`src/rtl/pmod_sd_spi_arbiter.sv`:
```
// Round-robin sharing of the PmodSD top-row SPI pins between two SPI masters,
// one CS-framed transaction per grant, with a guard gap and debounced card-detect.
//
// state | meaning
// IDLE  | no owner; arbitrate when a card is present
// OWN   | granted master drives the pins
// ABORT | card removed mid-transaction; pins released until owner drops SS
// GUARD | post-release gap, idle drive, requests ignored
module pmod_sd_spi_arbiter #(
    parameter int GUARD_CYCLES    = 4,
    parameter int DEBOUNCE_CYCLES = 65536
) (
    input  logic       clk,
    input  logic       rst,
    input  logic [1:0] m_ss_o,
    input  logic [1:0] m_ss_t,
    input  logic [1:0] m_sck_o,
    input  logic [1:0] m_sck_t,
    input  logic [1:0] m_io0_o,
    input  logic [1:0] m_io0_t,
    input  logic [1:0] m_io1_o,
    input  logic [1:0] m_io1_t,
    output logic [1:0] m_ss_i,
    output logic [1:0] m_sck_i,
    output logic [1:0] m_io0_i,
    output logic [1:0] m_io1_i,
    output logic [3:0] pin_o,
    output logic [3:0] pin_t,
    input  logic [3:0] pin_i,
    input  logic       cd_n,
    output logic       card_present,
    output logic [1:0] grant,
    output logic       busy
);
    localparam int GW = (GUARD_CYCLES > 1) ? $clog2(GUARD_CYCLES) : 1;
    localparam int DW = (DEBOUNCE_CYCLES > 1) ? $clog2(DEBOUNCE_CYCLES) : 1;

    typedef enum logic [1:0] {IDLE, OWN, ABORT, GUARD} state_t;

    state_t        state;
    logic          last_owner;
    logic [GW-1:0] guard_cnt;
    logic          cd_meta, cd_sync;
    logic [DW-1:0] db_cnt;
    logic [1:0]    req;
    logic          owner;
    logic          pick;

    assign req   = ~m_ss_t & ~m_ss_o;
    assign owner = grant[1];
    assign pick  = (req == 2'b11) ? ~last_owner : req[1];
    assign busy  = (state != IDLE);

    // Counter only advances while the synchronised level disagrees with card_present.
    always_ff @(posedge clk or posedge rst) begin
        if (rst) begin
            cd_meta      <= 1'b1;
            cd_sync      <= 1'b1;
            card_present <= 1'b0;
            db_cnt       <= '0;
        end else begin
            cd_meta <= cd_n;
            cd_sync <= cd_meta;
            if (~cd_sync == card_present) begin
                db_cnt <= '0;
            end else if (db_cnt == DW'(DEBOUNCE_CYCLES - 1)) begin
                card_present <= ~card_present;
                db_cnt       <= '0;
            end else begin
                db_cnt <= db_cnt + DW'(1);
            end
        end
    end

    always_ff @(posedge clk or posedge rst) begin
        if (rst) begin
            state      <= IDLE;
            grant      <= 2'b00;
            last_owner <= 1'b1;
            guard_cnt  <= '0;
        end else begin
            case (state)
                IDLE: begin
                    if (card_present && (req != 2'b00)) begin
                        state      <= OWN;
                        grant      <= pick ? 2'b10 : 2'b01;
                        last_owner <= pick;
                    end
                end
                OWN: begin
                    if (!card_present) begin
                        state <= ABORT;
                    end else if (!req[owner]) begin
                        state     <= GUARD;
                        grant     <= 2'b00;
                        guard_cnt <= GW'(GUARD_CYCLES - 1);
                    end
                end
                ABORT: begin
                    if (!req[owner]) begin
                        state     <= GUARD;
                        grant     <= 2'b00;
                        guard_cnt <= GW'(GUARD_CYCLES - 1);
                    end
                end
                GUARD: begin
                    if (guard_cnt == '0) state <= IDLE;
                    else guard_cnt <= guard_cnt - GW'(1);
                end
                default: begin
                    state <= IDLE;
                    grant <= 2'b00;
                end
            endcase
        end
    end

    // Readback follows the pins only in OWN; during ABORT the owner sees an idle card.
    always_comb begin
        pin_o   = 4'b0011;
        pin_t   = 4'b0100;
        m_ss_i  = 2'b11;
        m_sck_i = 2'b00;
        m_io0_i = 2'b11;
        m_io1_i = 2'b11;
        if (state == OWN) begin
            pin_o = {m_sck_o[owner], m_io1_o[owner], m_io0_o[owner], m_ss_o[owner]};
            pin_t = {m_sck_t[owner], m_io1_t[owner], m_io0_t[owner], m_ss_t[owner]};
            m_ss_i[owner]  = pin_i[0];
            m_io0_i[owner] = pin_i[1];
            m_io1_i[owner] = pin_i[2];
            m_sck_i[owner] = pin_i[3];
        end else if (state == ABORT) begin
            pin_t = 4'b1111;
        end
    end
endmodule

```
`config.mk`:
```
export PLATFORM = ihp-sg13g2
export DESIGN_NAME = pmod_sd_spi_arbiter
export DESIGN_NICKNAME = d
export VERILOG_FILES = /design/src/rtl/pmod_sd_spi_arbiter.sv
export SDC_FILE = /design/constraint.sdc
export NUM_CORES = 1
export LEC_CHECK = 0
export BUFFER_PORTS_ARGS = -buffer_cell sg13g2_buf_2
export CAP_MARGIN = 20
export CORE_MARGIN = 17
export CORE_UTILIZATION = 30
export CTS_CLUSTER_SIZE = 8
export DETAILED_ROUTE_END_ITERATION = 8
export PLACE_DENSITY = 0.51
export SYNTH_ARGS = -nofsm -noshare
export SYNTH_HDL_FRONTEND = slang
export SYNTH_SLANG_ARGS = --single-unit
```
`constraint.sdc`:
```
create_clock -name clk -period 1.5 [get_ports clk]
set_clock_uncertainty 0.1 [all_clocks]
set_input_delay 0.45 -clock clk [delete_from_list [all_inputs] [get_ports clk]]
set_output_delay 0.45 -clock clk [all_outputs]
set_load 0.005 [all_outputs]
```
==> results of run 1 <==
-- power groups by stage --
stage / sequential, mW / combinational, mW / clock, mW
floorplan: 0.962 / 0.0344 / 0
global placement: 0.962 / 0.0711 / 0
detailed placement: 0.962 / 0.0716 / 0
finish: 0.951 / 0.0716 / 0.272
global route: 0.950 / 0.0814 / 0.307
CTS: 0.950 / 0.0722 / 0.280
-- registers in the layout, indices dropped and copies added (netlist names) --
name and flops:
cd_meta 1, grant 2, cd_sync 1, guard_cnt 2, db_cnt 16, last_owner 1
state 2, card_present 1
-- metal layers --
| metal | vias up | share of wire | global-route usage | routed length [um] |
|---|---|---|---|---|
| Metal5 | - | 0 | 0 | 0 |
| Metal4 | 0 | 0.0064 | 0 | 34 |
| Metal3 | 8 | 0.48 | 0.07481 | 2541 |
| Metal2 | 604 | 0.52 | 0.1083 | 2751 |
| Metal1 | 743 | - | - | - |
-- synth_stat cells --
master / instances / area share
a21o_1: 2 / 0.0094
nor2_1: 16 / 0.043
or2_1: 4 / 0.013
buf_4: 1 / 0.0054
nand3_1: 7 / 0.024
or3_1: 2 / 0.0094
a21oi_1: 16 / 0.054
a221oi_1: 3 / 0.016
inv_1: 9 / 0.018
nand2b_1: 6 / 0.020
a22oi_1: 1 / 0.0040
nor4_1: 1 / 0.0040
nand2_1: 19 / 0.051
buf_16: 1 / 0.017
and4_2: 1 / 0.0060
buf_1: 3 / 0.0081
nand4_1: 5 / 0.020
xor2_1: 5 / 0.027
nor3_1: 4 / 0.013
and2_1: 8 / 0.027
nor2_2: 1 / 0.0040
xnor2_1: 4 / 0.022
and3_1: 1 / 0.0047
mux2_1: 1 / 0.0067
o21ai_1: 19 / 0.064
dfrbpq_1: 26 / 0.47
and4_1: 1 / 0.0054
or3_2: 6 / 0.032
-- stage by stage --
stage | area (um^2) | setup slack, ps
floorplan | 2700 | 222.2
global placement | 3139 | 119.2
detailed placement | 3139 | 116.4
CTS | 3226 | 3.427
global route | 3275 | -0.5336
finish | 3275 | 84.50
-- path summary, 6_finish.rpt --
| path | from | endpoint | slack [ps] | cells past startpoint |
|---|---|---|---|---|
| worst max-delay path | grant[1] | pin_t[0] | 80 | 5 |
| worst min-delay path | cd_meta | cd_sync | 100 | 0 |
| worst max register to register | db_cnt[1] | db_cnt[10] | 190 | 7 |
| worst min register to register | cd_meta | cd_sync | 100 | 0 |
| max in group asynchronous | rst | db_cnt[9] | 600 | 3 |
| min in group asynchronous | rst | db_cnt[5] | 420 | 2 |
-- critical path: cells and delay by family (launching register included) --
family	cells	cell delay, ps
AOI/OAI and AO/OA	2	120
buffers and inverters	2	220
DFF	1	240
and+or+nand+nor	1	90
-- layout by cell type, fill, tap and decap left out, types with 3 or more instances in the layout --
| cell | n |
|---|---|
| inv_1 | 10 |
| nand3_1 | 7 |
| buf_2 | 45 |
| buf_1 | 13 |
| xnor2_1 | 4 |
| a21oi_1 | 16 |
| nor2_2 | 3 |
| nor2_1 | 14 |
| or2_1 | 4 |
| nand2_1 | 18 |
| nand2b_1 | 6 |
| dfrbpq_1 | 23 |
| and2_1 | 8 |
| xor2_1 | 5 |
| o21ai_1 | 19 |
| buf_4 | 7 |
| or3_2 | 6 |
| nand4_1 | 5 |
| dfrbpq_2 | 3 |
| nor3_1 | 4 |
| a221oi_1 | 3 |
-- cell families (layout without fill, tap and decap cells) --
| logic type | after synthesis | in the layout | share of synthesized area |
|---|---|---|---|
| and+or+nand+nor | 82 | 82 | 0.2776 |
| muxes | 1 | 1 | 0.006721 |
| buffers and inverters | 14 | 77 | 0.04839 |
| AOI/OAI and AO/OA | 41 | 41 | 0.1472 |
| xor gates and xnor gates | 9 | 9 | 0.04839 |
| DFF | 26 | 26 | 0.4718 |
-- area by class of cell --
class | count | area, um^2 | share of cell area
inverter | 9 | 50.80 | 0.01551
timing repair buffer | 61 | 555.2 | 0.1695
sequential | 26 | 1279 | 0.3906
multi-input combinational | 133 | 1306 | 0.3989
clock inverter | 2 | 10.89 | 0.003324
clock buffer | 5 | 72.58 | 0.02216
-- what timing repair did --
action | in CTS | in global routing
gates resized for setup | 2 | 9
setup buffers | 0 | 1
pin swaps | 0 | 1
setup endpoints to repair | 3 | 16
==> run metrics, run 1 <==
Switch Pwr=~190 uW; Worst EP arrival=870 ps; non-filler instance count after layout=236; initial drt markers=32; TritonCTS clock tree=built; power per cell area=395.4 nW/um^2; max-cap violation count=0; die width=128.9 um; total grt overflow=0; Vias/cell=5.742; Final period util=0.9437; register area share after synthesis=0.4718; status=finished, final reports clean; largest stage delay on the critical path=approximately 240 ps; detailed-route via count=1355; Final Hold Vio Count=0; Die Height=between 100 and 150 um; total power=1.295 mW; largest net degree at the start of global routing=9; fin util=0.3818; CTS Buffer Depth=2; post-synth cell types=28; first-pass GRT wire length=8.503 mm; Fmax=706.5 MHz; H-tree levels=2; Core Region=8578 um^2; synthesized area=2700 um^2; critical path's most frequent cell=buf_2; clk sinks=26; clock power share=0.210; vias in the first global route=about 1400; Post-layout nets=259; Post-Syn Nets=196; Syn Area/Cell=15.61 um^2; HPWL after DPL=4.261 mm; Max Slew Vio Count=0; Area Overhead vs Synth=21.30%; Syn Inst Count=about 170; number of cell rows=24; hold_ws=about 97 ps; relative slew slack=0.9036; Clock Latency Late Sink=190 ps; Slowest cell on crit path=dfrbpq_2; CTS Buf Count=5; critical path cell sequence=buf_2, and2_1, a21oi_1, o21ai_1, buf_2; Critical Path Start Type=register; Worst Hold Class=reg2reg; final WL=5.327 mm; Data required, critical path=950 ps; die area=16610 um^2; VDD IR max=3077 uV; cts hold-fix bufs=0; Global Route Usage Sum=0.04485; Worst-path clk slew=50 ps; setup TNS=0 ps; sw frac=0.1465; diode count=0; Tightest Pin Transition=241.7 ps; Seq pwr share=0.734; Inst Count DP=228; Final setup viols=0; n_taps=0; Worst Path Max Fanout=7; share of cells above drive strength 1=0.2881; Initial Util=0.3147; Leak=340.7 nW; num ports=43; warnings from Yosys=1; RD Place Congestion=0.4355; CTS Root Cell=buf_4; 1st-pass router iterations=4; I/O Buffers=42; Layout fillers=around 570; CP Capture Type=primary output; post-layout min period=1415 ps; DRC=0; FF+latch count, synth=26; Comb pwr share=0.055; number of nets still failing antenna checks after routing=0; initial antenna violation count=0; Pint=1.105 mW; drt wl/cell=roughly 23 um; max-fanout violation count=0; CP Class=reg2out
Power figures use the tool's default switching activity.
==> inputs of run 2 (changes only) <==
--- a/config.mk
+++ b/config.mk
@@ -5,13 +5,14 @@
 export SDC_FILE = /design/constraint.sdc
 export NUM_CORES = 1
 export LEC_CHECK = 0
+export ABC_AREA = 1
 export BUFFER_PORTS_ARGS = -buffer_cell sg13g2_buf_2
 export CAP_MARGIN = 20
 export CORE_MARGIN = 17
-export CORE_UTILIZATION = 30
+export CORE_UTILIZATION = 50
 export CTS_CLUSTER_SIZE = 8
 export DETAILED_ROUTE_END_ITERATION = 8
-export PLACE_DENSITY = 0.51
+export PLACE_DENSITY = 0.79
 export SYNTH_ARGS = -nofsm -noshare
 export SYNTH_HDL_FRONTEND = slang
 export SYNTH_SLANG_ARGS = --single-unit
==> run 2 against run 1 <==
Against the previous run:
- register-to-register slack got worse by 160 ps
- sequential share of layout area rose by 1.7 points
- fmax decreased by 4.2%
- design area down 3.9%
- die area decreased by 34%
- setup slack worse by 61 ps
- combinational power shrank 25%
- power down 2.8%
- core utilization grew 28 points
==> run metrics, run 2 <==
Fmax=677.1 MHz (-4.2%); critical path cell sequence=nor2_2, buf_1, inv_1, nor3_1, buf_2; first-pass GRT wire length=7.444 mm (-12%); Initial Util=0.5198 (+0.2051); Leak=115.1 nW (-66%); post-synthesis compound-gate area fraction=0.08491 (-0.06226); detailed-route via count=1305 (-3.7%); Cell Area, Placed=2936 um^2 (-6.5%); Die Height=104.4 um (-19%); initial antenna violation count=0 (unchanged); largest family of logic cells by synthesized area=simple AND/OR/NAND/NOR gates; largest stage delay on the critical path=220 ps (-20 ps); total grt overflow=0 (unchanged); status=finished, final reports clean; Synth Flop Type=dfrbpq_1; leading cell type in the layout, fill and taps excluded=buf_2; commonest non-fill, non-tap cells in the layout=buf_2 (44), inv_1 (35), nor2_1 (26), nand2_1 (24), dfrbpq_1 (22); Post-Syn Nets=203 (+3.6%); mux cell area share after synthesis=0 (-0.006721); die area=10900 um^2 (-34%); CP Capture Type=primary output; diode count=0 (unchanged); DR WL Metal4=75 um (+120%); max reg flops=16 (unchanged); Area Overhead vs Synth=26.94%; max-fanout violation count=0 (unchanged); Worst Hold Class=reg2reg; top cells by count, synth=inv_1 (35), nor2_1 (29), dfrbpq_1 (26), nand2_1 (24), o21ai_1 (17); largest net degree at the start of global routing=9 (unchanged); 1st-pass router iterations=4 (unchanged); CP Class=reg2out; Max Slew Vio Count=0 (unchanged); Critical Path Start Type=register; relative slew slack=0.9109 (+0.007331); max-cap violation count=0 (unchanged); number of cell rows=18 (-25%); warnings from Yosys=1 (unchanged); num ports=43 (unchanged); register area share after synthesis=0.5139 (+0.04214); drt wl/cell=19.52 um (-14%); die width=104.4 um (-19%); number of nets still failing antenna checks after routing=0 (unchanged); DRC=0 (unchanged); Final setup viols=0 (unchanged); Syn Area/Cell=13.77 um^2 (-12%); initial drt markers=78 (+140%); HP Start=cd_meta; Vias/cell=5.283 (-8.0%); fin area=3146 um^2 (-3.9%); Synth area leader=dfrbpq_1; RD Place Congestion=0.4723 (+8.5%); most frequent cell after synthesis=inv_1; crit path from=state[1]; HPWL after DPL=3.602 mm (-15%); Tightest Pin Transition=223.4 ps (-18.38 ps); Worst-path clk slew=50 ps (about the same); Core Region=4768 um^2 (-44%); CTS Buffer Depth=2 (unchanged); Syn Inst Count=180 (+4.0%); Post-layout nets=270 (+4.2%); post-synth cell types=16 (-43%); synthesized area=2478 um^2 (-8.2%); Worst EP arrival=930 ps (+60 ps); post-layout min period=1477 ps (+61.49 ps); Final period util=0.9847 (+0.04099); Metal3 routed WL=2.255 mm (-11%); share of cells above drive strength 1=0.2713 (-0.01688); H-tree levels=2 (unchanged); I/O Buffers=42 (unchanged); Slowest cell on crit path=dfrbpq_1; RSZ-0062 raised after global routing=true; Crit path max-delay family=buffers and inverters; most flop-heavy register=db_cnt; CTS Buf Count=5 (unchanged); hold_ws=100.1 ps (+2.940 ps); TritonCTS clock tree=built; vias in the first global route=1246 (-12%); Data required, critical path=950 ps (about the same); xor/xnor share of the synthesized area=0.005857 (-0.04253); clk sinks=26 (unchanged); Clock Latency Late Sink=190 ps (about the same); CTS Root Cell=buf_4; CP bufs+invs=3 (+1); final WL=4.821 mm (-9.5%); Worst Path Max Fanout=5 (-2); simple-gate share of the synthesized area=0.3067 (+0.02918); synth top area cells=dfrbpq_1 (51%), nor2_1 (8.5%), inv_1 (7.7%), nand2_1 (7.0%), o21ai_1 (6.2%); power per cell area=400.2 nW/um^2 (+1.2%); FF+latch count, synth=26 (unchanged); Critical R2R Launch=db_cnt[2]; Metal2 wire length=2.491 mm (-9.5%); n_taps=0 (unchanged); Final Hold Vio Count=0 (unchanged); top-area cell type share of the netlist area=0.5139 (+0.04214); VDD IR max=3777 uV (+23%); Global Route Usage Sum=0.06235 (+0.01750)
-- run 2: worst paths after layout --
path / endpoint / slack [ps] / depth (start not counted)
setup / recovery: m_sck_i[0] / 20 / 5
hold / removal: cd_sync / 100 / 0
setup reg to reg: card_present / 30 / 9
hold reg to reg: cd_sync / 100 / 0
max in group asynchronous: db_cnt[4] / 530 / 3
min in group asynchronous: db_cnt[13] / 470 / 2
-- run 2: layout make-up --
| class | count | area (um^2) |
|---|---|---|
| Timing Repair Buffer | 64 | 584.2 |
| Multi-Input combinational cell | 115 | 1003 |
| Inverter | 35 | 194.1 |
| Fill cell | 261 | 1622 |
| Sequential cell | 26 | 1281 |
| Clock buffer | 5 | 72.58 |
| Clock inverter | 2 | 10.89 |
-- run 2: power breakdown --
part	switching, mW	internal [mW]
clock network	0.144	0.127
registers	0.00335	0.931
logic	0.0292	0.0246
-- run 2: logic make-up after synthesis --
group | count (synthesis)
xor+xnor | 1
compound gates | 23
simple gates | 91
buf+inv | 39
flops | 26
-- run 2: per-stage QoR --
stage | power (mW) | cells | utilization | setup WS (ps) | setup TNS, ps
floorplan | 0.9665 | 180 | - | 77.92 | 0
global placement | 0.9935 | 230 | 0.6157 | 58.68 | 0
detailed placement | 0.9948 | 230 | 0.6157 | 49.30 | 0
CTS | 1.263 | 240 | 0.6423 | 10.78 | 0
global route | 1.297 | 247 | 0.6598 | -105.5 | -340.4
finish | 1.259 | 247 | 0.6598 | 23.01 | 0
-- run 2: layer usage --
| layer | vias up | part of all wire | GRT usage |
|---|---|---|---|
| Metal2 | 564 | 0.52 | 0.1560 |
| Metal5 | - | 0 | 0 |
| Metal3 | 16 | 0.47 | 0.09963 |
| Metal4 | 0 | 0.016 | 0.0008989 |
| Metal1 | 725 | - | - |
-- run 2: timing repair --
action | CTS | global route
hold endpoints to repair | 0 | 0
gates resized for setup | 2 | 11
hold buffers | 0 | 0
setup buffers | 3 | 7
pin swaps | 1 | 6
endpoints found under the setup margin | 15 | 19
==> inputs of run 3 (changes only) <==
--- a/config.mk
+++ b/config.mk
@@ -13,6 +13,8 @@
 export CTS_CLUSTER_SIZE = 8
 export DETAILED_ROUTE_END_ITERATION = 8
 export PLACE_DENSITY = 0.79
+export RECOVER_POWER = 25
 export SYNTH_ARGS = -nofsm -noshare
 export SYNTH_HDL_FRONTEND = slang
 export SYNTH_SLANG_ARGS = --single-unit
+export TNS_END_PERCENT = 50
==> run 3 against run 2 <==
Against the previous run:
- design area decreased by 0.29%
- sequential share of layout area increased by 0.12 points
- worst hold slack improved by 1.4 ps
- via count unchanged
- critical endpoint unchanged
- register-to-register slack about the same
- routed wire length unchanged
- clock power about the same
==> run metrics, run 3 (same netlist as run 2, synthesis figures left out) <==
status=finished, final reports clean; 1st-pass router iterations=4 (unchanged); Final period util=0.9847 (about the same); Data required, critical path=950 ps (about the same); CTS Buf Count=5 (unchanged); largest net degree at the start of global routing=9 (unchanged); crit path from=state[1]; power per cell area=401.2 nW/um^2 (+0.25%); Critical Path Start Type=register; H-tree levels=2 (unchanged); Worst Hold Class=reg2reg; share of cells above drive strength 1=0.2591 (-0.01215); initial antenna violation count=0 (unchanged); HPWL after DPL=3.602 mm (unchanged); Initial Util=0.5198 (unchanged); leading cell type in the layout, fill and taps excluded=buf_2; Die Height=104.4 um (unchanged); Cell Area, Placed=2936 um^2 (unchanged); max-fanout violation count=0 (unchanged); clk sinks=26 (unchanged); RSZ-0062 raised after global routing=true; CP Class=reg2out; Final setup viols=0 (unchanged); TritonCTS clock tree=built; diode count=0 (unchanged); number of nets still failing antenna checks after routing=0 (unchanged); CP Capture Type=primary output; relative slew slack=0.9109 (about the same); CTS Buffer Depth=2 (unchanged); Final Hold Vio Count=0 (unchanged); Layout fillers=261 (unchanged); die width=104.4 um (unchanged); final WL=4.821 mm (unchanged); DRC=0 (unchanged); Metal3 capacity usage during global routing=0.09963 (unchanged); commonest non-fill, non-tap cells in the layout=buf_2 (43), inv_1 (35), nor2_1 (28), nand2_1 (24), dfrbpq_1 (22); n_taps=0 (unchanged); I/O Buffers=42 (unchanged); HP Start=cd_meta; initial drt markers=100 (+28%); RD Place Congestion=0.4723 (unchanged); total grt overflow=0 (unchanged); Critical R2R Launch=db_cnt[2]; Worst EP arrival=930 ps (about the same); Max Slew Vio Count=0 (unchanged); Fmax=677.1 MHz (about the same); drt wl/cell=19.52 um (unchanged); cts hold-fix bufs=0 (unchanged); max-cap violation count=0 (unchanged); Area Overhead vs Synth=26.57%; Clock Latency Late Sink=190 ps (about the same); num ports=43 (unchanged); vias in the first global route=1246 (unchanged); fin area=3137 um^2 (-0.29%); Core Region=4768 um^2 (unchanged); number of cell rows=18 (unchanged); grt Metal2 use=0.1560 (unchanged); layer with the highest usage=Metal2; Post-layout nets=270 (unchanged); post-layout min period=1477 ps (-0.01080 ps); most flop-heavy register=db_cnt; Worst Path Max Fanout=5 (unchanged); GR Util Metal4=0.0008989 (unchanged); max reg flops=16 (unchanged); CTS Root Cell=buf_4; detailed-route via count=1305 (unchanged); Worst-path clk slew=50 ps (about the same); Global Route Usage Sum=0.06235 (unchanged); Leak=115.6 nW (+0.48%); die area=10900 um^2 (unchanged); Vias/cell=5.283 (unchanged); VDD IR max=3776 uV (about the same); hold_ws=101.5 ps (+1.389 ps); Tightest Pin Transition=223.4 ps (-0.004292 ps); first-pass GRT wire length=7.444 mm (unchanged)
## run 3: cell types whose count changed in the layout (fill, tap and decap cells not counted)
cell    previous run  this run
buf_1             17        18
buf_2             44        43
nor2_2             3         1
nor2_1            26        28
## run 3: through the flow
step	setup TNS [ps]	cells	power, mW	util	setup slack, ps
2_1_floorplan	0	180	0.9665	-	77.92
3_3_place_gp	0	230	0.9935	0.6157	58.68
3_5_place_dp	0	230	0.9948	0.6157	49.30
4_1_cts	0	240	1.263	0.6423	10.78
5_1_grt	-369.5	247	1.296	0.6579	-105.5
6_report	0	247	1.258	0.6579	23.02
## run 3: report_power, final
group,switching [mW],internal (mW),total (mW)
logic,0.0290,0.0244,0.0534
clock network,0.144,0.127,0.271
registers,0.00337,0.931,0.934
total,0.176,1.08,1.26
## run 3: worst paths after layout
check | to | slack (ps) | cells after the start
max | m_sck_i[0] | 20 | 5
min | cd_sync | 100 | 0
max reg2reg | card_present | 30 | 9
min reg2reg | cd_sync | 100 | 0
max in group asynchronous | db_cnt[4] | 540 | 3
min in group asynchronous | db_cnt[13] | 470 | 2
## run 3: worst max-delay path, cell delays in order (launching register included)
cell and delay (ps):
dfrbpq_1 220, nor2_2 140, buf_1 120, inv_1 70, nor3_1 90, buf_2 100
## run 3: cell type report
class | count | area [um^2] | area share
multi-input combinational | 115 | 996.1 | 0.3175
clock buffer | 5 | 72.58 | 0.02313
timing repair buffer | 64 | 582.4 | 0.1857
sequential | 26 | 1281 | 0.4083
clock inverter | 2 | 10.89 | 0.003470
inverter | 35 | 194.1 | 0.06189
## run 3: per-layer routing
layer	wire, um	part of all wire
Metal2	2487	0.52
Metal3	2259	0.47
Metal4	75	0.016
Metal5	0	0
## run 3: timing repair
item / in CTS / in global routing
setup buffers: 3 / 7
pin swaps: 1 / 6
setup endpoints to repair: 15 / 19
resized for setup: 2 / 9
